<file path="src/rtl/disp_demux.sv">
// disp_demux: captures each digit of a multiplexed active-low 7-seg bus once {an,sseg} has been stable for STABLE_CNT cycles.
module disp_demux #(
    parameter int STABLE_CNT = 16
) (
    input  logic       clk,
    input  logic       reset_n,
    input  logic [3:0] an,
    input  logic [7:0] sseg,
    input  logic       clr_err,
    output logic [7:0] d0,
    output logic [7:0] d1,
    output logic [7:0] d2,
    output logic [7:0] d3,
    output logic [3:0] seen,
    output logic       frame_tick,
    output logic       err
);
    localparam logic [7:0] CNT_MAX  = 8'(STABLE_CNT);
    localparam logic [7:0] CNT_LAST = 8'(STABLE_CNT - 1);
    logic [11:0]     s1, s2, p;
    logic [7:0]      cnt;
    logic [3:0][7:0] d;
    logic [3:0]      sel, seen_acc;
    logic            ev, one_hot, multi;
    always_comb begin
        sel      = ~s2[11:8];
        ev       = (cnt == CNT_LAST) && (s2 == p);
        one_hot  = $onehot(sel);
        multi    = !one_hot && (sel != 4'h0);
        seen_acc = seen | sel;
    end
    // seen wraps to zero on the same edge that completes the frame
    always_ff @(posedge clk or negedge reset_n) begin
        if (!reset_n) begin
            s1         <= '1;
            s2         <= '1;
            p          <= '1;
            cnt        <= '0;
            d          <= '1;
            seen       <= '0;
            frame_tick <= 1'b0;
            err        <= 1'b0;
        end else begin
            s1         <= {an, sseg};
            s2         <= s1;
            p          <= s2;
            cnt        <= (s2 != p) ? 8'd0 : (cnt < CNT_MAX) ? cnt + 8'd1 : cnt;
            frame_tick <= ev && one_hot && (seen_acc == 4'hF);
            err        <= (ev && multi) ? 1'b1 : clr_err ? 1'b0 : err;
            if (ev && one_hot) begin
                seen <= (seen_acc == 4'hF) ? 4'h0 : seen_acc;
                for (int i = 0; i < 4; i++)
                    if (sel[i]) d[i] <= s2[7:0];
            end
        end
    end
    assign d0 = d[0];
    assign d1 = d[1];
    assign d2 = d[2];
    assign d3 = d[3];
endmodule

</file>
<file path="config.mk">
export PLATFORM = ihp-sg13g2
export DESIGN_NAME = disp_demux
export DESIGN_NICKNAME = d
export VERILOG_FILES = /design/src/rtl/disp_demux.sv
export SDC_FILE = /design/constraint.sdc
export NUM_CORES = 1
export LEC_CHECK = 0
export ABC_AREA = 0
export BUFFER_PORTS_ARGS = -buffer_cell sg13g2_buf_2
export CORE_UTILIZATION = 40
export CTS_BUF_LIST = sg13g2_buf_8
export CTS_CLUSTER_DIAMETER = 150
export DETAILED_ROUTE_END_ITERATION = 6
export PLACE_DENSITY = 0.6
export SYNTH_ARGS = -nofsm -noshare
export SYNTH_HDL_FRONTEND = slang
export SYNTH_SLANG_ARGS = --single-unit
</file>
<file path="constraint.sdc">
create_clock -name clk -period 2.62 [get_ports clk]
set_input_delay 0.262 -clock clk [delete_from_list [all_inputs] [get_ports clk]]
set_output_delay 0.262 -clock clk [all_outputs]
set_load 0.02 [all_outputs]
</file>
==> qor.yml, run 1 <==
drv_cap: 0
die_height_um: 155
drv_fanout: 1
clk_pin_slew_worst_paths_ns: 0.03
antenna_found_initial: 0
diodes: 0
r2r-end: "d3[0]"
rows: 31
fmaxAchievable_mhz: 563
nFillCells: 789
gr-total-overflow: 0
clkPwrFrac_pct: 31.6
critical_path_class: "reg2reg"
area_delta_synth_final_pct: 17.0
cts_tree: "done"
avgViaCountPerCell: 5.37
groute.usage.overall_pct: 5.27
cts-hold-fix-buffers: 0
timing.critical_path.from_type: "flip-flop"
yosysUniqueCellTypes: 25
die-area_sq_mm: 0.0239
outcome: "complete, but fails checks"
cts_root_buf: "buf_8"
seq_power_share_pct: 66.6
fin_skew_ns: 0.00688
worstSetupEndpointType: "flip-flop"
min_from: "an[0]"
fin_setup_tns_ns: 0
final_common_cell: "dfrbpq_1"
syn_area_sq_mm: 0.00572
drt_iter0_drc: 61
routedWlPerCell_um: 25.8
critical_path_arrival_ns: 1.89
ys_warn_count: 1
final_layout_size_suffix_gt1_share_pct: 22.0
grt_pass1_vias: 2043
cts_setup_buffers: 0
port-buffer-count: 52
mostFrequentLayoutCells: "dfrbpq_1 (82), inv_1 (64), buf_2 (53)"
p_per_area_mw_per_mm2: 384
vias: 1782
ys_seq_area_share_pct: 70.2
crit_fanout: 8
hold_ws_ns: 0.139
fin_nets: 335
setup_viol: 0
grt_pass1_wl_um: 13800
gp_congestion: 0.478
period_needed_ns: 1.78
p_total_uw: 2570
wl_um: 8580
drtAntennaViolNets: 0
start_util_pct: 41.0
tightestPinTransition_ns: 0.372
slew_viol_final: 0
synth-seq-cells: 82
ff2ff_path_depth: 7
taps: 0
p_switching_uw: 365
rrSetupSlack_ns: 0.84
syn_avg_cell_area_sq_um: 24.0
cts_buffer_depth: 2
syn_nets: 253
core_area_sq_mm: 0.0139
hold_path.class: "in2reg"
place_inst: 301
relSlewSlack_pct: 85.1
switching_share_pct: 14.2
hpwl_um: 6310
cts_buffers: 17
hold_viol_final: 0
rsz0062_at_grt: "no"
ioPinCount: 53
leakage_uw: 0.492
drtPass1Iterations: 4
combPwrFrac_pct: 1.8
netlist_instances: 238
required_ns: 2.73
clk_latency_ns: 0.23
multi_input_area_sq_mm: 0.00132
grt_max_degree: 17
min_to: "s1[8]"
ir_worst_vdd_mv: 6.93
cts_resized: 0
drcViolationCount: 0
fin_crit_sh_pct: 67.9
internal_power_uw: 2210
clock_sinks: 82
r2r-start: "s2[6]"
htreeDepth: 4
fin_util_pct: 48.0
final_cells: 332
area.sequential_sq_mm: 0.00402
failed_checks: "max-fanout violations"
whs_path_depth: 2
die_x_um: 155
[sequential cells by signal, summed over array words and instances, names as in the netlist]
name,flops
d2,8
d0,8
s1,12
d1,8
err,1
cnt,8
s2,12
d3,8
seen,4
frame_tick,1
p,12
[cell families after synthesis]
group                  count (synthesis)  share of synthesized area, %
AO/OA/AOI/OAI                         11                          1.90
XOR/XNOR                              16                          4.06
buffers and inverters                 57                          6.63
flip-flops                            82                          70.2
AND/OR/NAND/NOR                       40                          7.01
multiplexers                          32                          10.2
[cell usage after synthesis]
cell type / instances / area (sq um)
a21o_1: 1 / 12.7
a21oi_1: 7 / 63.5
a221oi_1: 1 / 14.5
and2_1: 8 / 72.6
and4_1: 3 / 43.5
buf_1: 1 / 7.26
buf_2: 1 / 9.07
buf_4: 3 / 43.5
buf_8: 2 / 47.2
dfrbpq_1: 82 / 4020
inv_1: 50 / 272
mux2_1: 32 / 581
nand2_1: 2 / 14.5
nand2b_1: 4 / 36.3
nand3_1: 2 / 18.1
nand4_1: 7 / 76.2
nor2_1: 8 / 58.1
nor2_2: 1 / 10.9
nor2b_1: 2 / 18.1
nor3_2: 1 / 16.3
nor4_2: 1 / 21.8
o21ai_1: 2 / 18.1
or4_1: 1 / 14.5
xnor2_1: 14 / 203
xor2_1: 2 / 29.0
[final cells by class]
cell class / instances / share of cell area [%]
clock buffer: 17 / 5.99
clock inverter: 14 / 1.14
inverter: 50 / 4.07
multi-input combinational: 99 / 19.8
sequential: 82 / 60.0
timing repair buffer: 70 / 9.03
[metal layers]
layer   GRT usage, %  wire length, um  part of all wire (%)  vias up
Metal5             0                0                     0        -
Metal4             0              108                   1.3        0
Metal3          8.74             4040                    47       15
Metal2          12.8             4420                    52      772
Metal1             -                -                     -      995
[worst max-delay path by stage]
stage	startpoint	to	slack, ns	depth (start not counted)
3_5_place_dp	s2[5]	d3[0]	0.82	7
6_report	s2[6]	d3[0]	0.84	7
5_1_grt	s2[5]	d3[0]	0.67	7
4_1_cts	s2[5]	d3[0]	0.80	7
2_1_floorplan	s2[10]	d2[0]	1.44	6
3_3_place_gp	s2[0]	d3[1]	0.86	7
[metrics by stage]
step / area (sq um) / setup slack [ns]
after detailed placement: 6220 / 0.816
after floorplan: 5720 / 1.44
after global placement: 6220 / 0.863
after global routing: 6690 / 0.673
after CTS: 6690 / 0.801
final: 6690 / 0.842
[power groups by stage]
| stage | Clock, uW | Combinational, uW | Sequential, uW |
|---|---|---|---|
| 2_1_floorplan | 0 | 17.5 | 1730 |
| 3_5_place_dp | 0 | 46.1 | 1730 |
| 6_report | 814 | 45.8 | 1710 |
| 3_3_place_gp | 0 | 45.8 | 1730 |
| 5_1_grt | 882 | 51.5 | 1710 |
| 4_1_cts | 833 | 46.6 | 1710 |
[worst max-delay path, cell delays in order (launching register included)]
cell and delay [ns]:
dfrbpq_1 0.24, xnor2_1 0.14, nand4_1 0.18, nor3_2 0.14, buf_1 0.18, nand4_1 0.32, buf_1 0.28, mux2_1 0.18
(Power assumes the default switching activity.)
==> run 2: changes to the inputs <==
- PLACE_DENSITY: 0.6 -> 0.62
- clock period: 2.62 -> 1.5 ns (I/O delays scaled with it)
==> qor.yml, run 2 (same netlist as run 1, synthesis figures left out) <==
outcome: "complete, but fails checks"
failed_checks: "max-fanout violations"
clk_latency_ns: 0.23
p_per_area_mw_per_mm2: 663
rsz0062_at_grt: "no"
critical_path_arrival_ns: 1.48
critPathSlowestCell: "dfrbpq_1"
gp_congestion: 0.479
avgViaCountPerCell: 5.25
port-buffer-count: 52
die_height_um: 155
ioPinCount: 53
cts_setup_buffers: 0
taps: 0
fin_skew_ns: 0.00543
crit_fanout: 7
cts_buffers: 17
drcViolationCount: 0
diodes: 0
cts_tree: "done"
wl_um: 8340
whs_path_depth: 2
relSlewSlack_pct: 90.8
die-area_sq_mm: 0.0239
die_x_um: 155
slew_viol_final: 0
vias: 1791
cts_buffer_depth: 2
reg.largest.list: "p: 12 flops, s1: 12 flops, s2: 12 flops"
grt_pass1_vias: 1960
p_total_uw: 4490
rows: 31
grt_max_degree: 17
grt_pass1_wl_um: 13300
period_needed_ns: 1.38
gr-total-overflow: 0
dp_slack_ns: 0.0739
drtPass1Iterations: 4
mostFrequentLayoutCells: "dfrbpq_1 (82), inv_1 (64), buf_2 (56)"
critical_path_class: "reg2reg"
final_common_cell: "dfrbpq_1"
ff2ff_path_depth: 6
cts_resized: 0
worst_slack_ns: 0.125
hold_viol_final: 0
drv_fanout: 1
drt_iter0_drc: 68
area_delta_synth_final_pct: 18.4
drtAntennaViolNets: 0
required_ns: 1.61
timing.critical_path.from_type: "flip-flop"
antenna_found_initial: 0
fin_nets: 344
fmaxAchievable_mhz: 727
worstSetupEndpointType: "flip-flop"
max_stage_delay_ns: 0.24
setup_viol: 0
groute.usage.overall_pct: 5.11
leakage_uw: 0.489
fin_crit_sh_pct: 91.7
routedWlPerCell_um: 24.5
clk_pin_slew_worst_paths_ns: 0.03
tightestPinTransition_ns: 0.231
fin_setup_tns_ns: 0
hpwl_um: 6200
drv_cap: 0
start_util_pct: 41.0
ir_worst_vdd_mv: 5.23
final_layout_size_suffix_gt1_share_pct: 22.6
clock_sinks: 82
cp_cell_sequence: "xnor2_1, nand4_1, nor3_2, nand4_1, buf_1, mux2_1"
cts_root_buf: "buf_8"
rrSetupSlack_ns: 0.12
core_area_sq_mm: 0.0139
cpMostUsedCell: "nand4_1"
htreeDepth: 4
cts-hold-fix-buffers: 0
hold_path.class: "in2reg"
## run 2: cell count changes in the layout (fill, tap and decap cells not counted), sizes merged
cell	delta
buf	+9
## run 2: layout make-up
type	count	area, sq um
inverters	50	272
flip-flops and latches	82	4020
clock buffers	17	401
multi-input cells	99	1320
repair buffers	79	682
clock inverters	14	76.2
fillers	769	7180
## run 2: where the power goes
part | total [uW] | internal (uW) | switching, uW
Sequential | 2990 | 2970 | 19.9
Clock | 1420 | 852 | 567
Combinational | 81.3 | 33.6 | 47.6
Total | 4490 | 3860 | 634
## run 2: worst paths after layout
check	from	to
min in group asynchronous	reset_n	p[6]
worst min-delay path	sseg[0]	s1[0]
worst max-delay path	s2[10]	d3[1]
max in group asynchronous	reset_n	s1[9]
worst max register to register	s2[10]	d3[1]
worst min register to register	s1[7]	s2[7]
## run 2: metal layers
layer   global-route usage (%)  vias to the layer above  wire length, um
Metal1                       -                     1016                -
Metal2                    13.8                      764             4790
Metal3                    7.45                       11             3450
Metal4                       0                        0               99
Metal5                       0                        -                0
## run 2: per-stage QoR
stage                     utilization [%]  area (sq um)  hold slack (ns)  instances
after floorplan                         -          5720            0.184        238
final                                48.5          6770           0.0286        341
after detailed placement             45.1          6290            0.184        310
after global routing                 48.5          6770          0.00902        341
after global placement               45.1          6290            0.184        310
after CTS                            48.5          6770           0.0152        341
## run 2: critical path, delay by kind of cell (launching register included)
family,cells,cell delay (ns)
xor+xnor,1,0.12
buf+inv,1,0.18
flops,1,0.24
mux,1,0.16
simple gates,3,0.54
==> run 3: changes to the inputs <==
- HOLD_SLACK_MARGIN: default -> 0.06
- PLACE_DENSITY: 0.62 -> 0.6
- SLEW_MARGIN: default -> 20
- clock period: 1.5 -> 1.3 ns (I/O delays scaled with it)
==> qor.yml, run 3 (same netlist as run 1, synthesis figures left out) <==
outcome: "complete, but fails checks"
failed_checks: "max-fanout violations"
wl_metal4_um: 68
metal2_length_um: 5020
crit_fanout: 6
gr-total-overflow: 0
grt_pass1_vias: 2237
wl_um: 9130
taps: 0
area_delta_synth_final_pct: 26.1
start_util_pct: 41.0
fin_crit_sh_pct: 96.8
timing.critical_path.from_type: "flip-flop"
seq_power_share_pct: 65.9
diodes: 0
startpoint: "cnt[7]"
cts_tree: "done"
clock_sinks: 82
avgViaCountPerCell: 5.29
internal_power_uw: 4480
hold_ws_ns: 0.0918
nFillCells: 772
vias: 1977
p_switching_uw: 751
core_area_sq_mm: 0.0139
period_needed_ns: 1.26
leakage_uw: 0.465
final_layout_size_suffix_gt1_share_pct: 23.3
mostFrequentLayoutCells: "dfrbpq_1 (80), inv_1 (64), buf_2 (56)"
hold_path.class: "in2reg"
wl_metal3_um: 4030
rsz0062_at_grt: "yes"
routedWlPerCell_um: 24.4
die_x_um: 155
cts_buffers: 17
tightestPinTransition_ns: 0.229
grt_max_degree: 17
cts_root_buf: "buf_8"
slew_viol_final: 0
combPwrFrac_pct: 2.7
required_ns: 1.41
hold_viol_final: 0
reg.largest.list: "p: 12 flops, s1: 12 flops, s2: 12 flops"
fin_setup_tns_ns: 0
drv_fanout: 1
relSlewSlack_pct: 90.9
gp_congestion: 0.480
clk_latency_ns: 0.23
critical_path_class: "reg2reg"
fin_skew_ns: 0.00984
min_from: "clr_err"
grt_pass1_wl_um: 14500
ir_worst_vdd_mv: 16.2
drv_cap: 0
drt_iter0_drc: 93
fin_nets: 377
critical_path_arrival_ns: 1.36
clk_pin_slew_worst_paths_ns: 0.03
die-area_sq_mm: 0.0239
groute.usage.overall_pct: 5.54
die_height_um: 155
antenna_found_initial: 0
switching_share_pct: 14.4
drcViolationCount: 0
fmaxAchievable_mhz: 795
drtPass1Iterations: 4
final_common_cell: "dfrbpq_1"
setup_viol: 0
r2r-start: "cnt[7]"
p_per_area_mw_per_mm2: 725
drtAntennaViolNets: 0
worstSetupEndpointType: "flip-flop"
clkPwrFrac_pct: 31.5
ioPinCount: 53
rows: 31
hpwl_um: 6780
port-buffer-count: 52
htreeDepth: 4
cts_buffer_depth: 2
==> run 3: cell count changes in the layout (fill, tap and decap cells not counted) <==
cell           change
and4_1             -1
and4_2             +1
buf_1             +14
buf_4              +3
buf_8              +4
dfrbpq_1           -2
dfrbpq_2           +2
dlygate4sd3_1     +12
==> run 3: per-layer routing <==
layer	share of wire [%]	vias up	GRT usage, %
Metal5	0	-	0
Metal4	0.75	0	0
Metal3	44	15	8.77
Metal2	55	883	14.0
Metal1	-	1079	-
==> run 3: area by class of cell <==
type | instances | area [sq um] | area share, %
clock inverter | 14 | 76.2 | 1.06
inverter | 50 | 272 | 3.77
timing repair buffer | 112 | 1120 | 15.5
clock buffer | 17 | 401 | 5.56
multi-input combinational | 99 | 1320 | 18.4
sequential | 82 | 4020 | 55.7
==> run 3: path summary, 6_finish.rpt <==
| kind | end | slack, ns | depth (start not counted) |
|---|---|---|---|
| worst max-delay path | d1[7] | 0.04 | 7 |
| worst min-delay path | err | 0.09 | 3 |
| worst max register to register | d1[7] | 0.04 | 7 |
| worst min register to register | s2[9] | 0.19 | 0 |
| max in group asynchronous | seen[0] | 0.71 | 3 |
| min in group asynchronous | p[2] | 0.14 | 1 |
==> run 3: what timing repair did <==
action,4_1_cts,5_1_grt
resized for setup,3,15
setup buffers,4,2
hold endpoints to repair,12,0
pin swaps,4,7
hold buffers,12,0
endpoints found under the setup margin,8,46
==> run 3: stage by stage <==
| stage | instances | setup slack [ns] | instance area, sq um | total power [uW] | utilization, % |
|---|---|---|---|---|---|
| finish | 374 | 0.0420 | 7210 | 5230 | 51.7 |
| global route | 374 | -0.0696 | 7210 | 5390 | 51.7 |
| CTS | 375 | 0.00768 | 7140 | 5260 | 51.2 |
| detailed placement | 328 | -0.0371 | 6420 | 3590 | 46.0 |
| global placement | 328 | -0.0345 | 6420 | 3590 | 46.0 |
| floorplan | 238 | 0.121 | 5720 | 3510 | - |
==> run 3: critical path, stage by stage, from the launching register on <==
cell and delay (ns):
dfrbpq_1 0.19, nor4_2 0.17, buf_2 0.11, and4_1 0.19
nand4_1 0.13, buf_2 0.13, buf_8 0.10, mux2_1 0.13
==> run 3: power groups by stage <==
| stage | combinational [uW] | clock, uW | sequential [uW] |
|---|---|---|---|
| floorplan | 35.3 | 0 | 3480 |
| global placement | 117 | 0 | 3470 |
| detailed placement | 118 | 0 | 3470 |
| CTS | 140 | 1680 | 3440 |
| global route | 155 | 1790 | 3440 |
| finish | 139 | 1650 | 3440 |
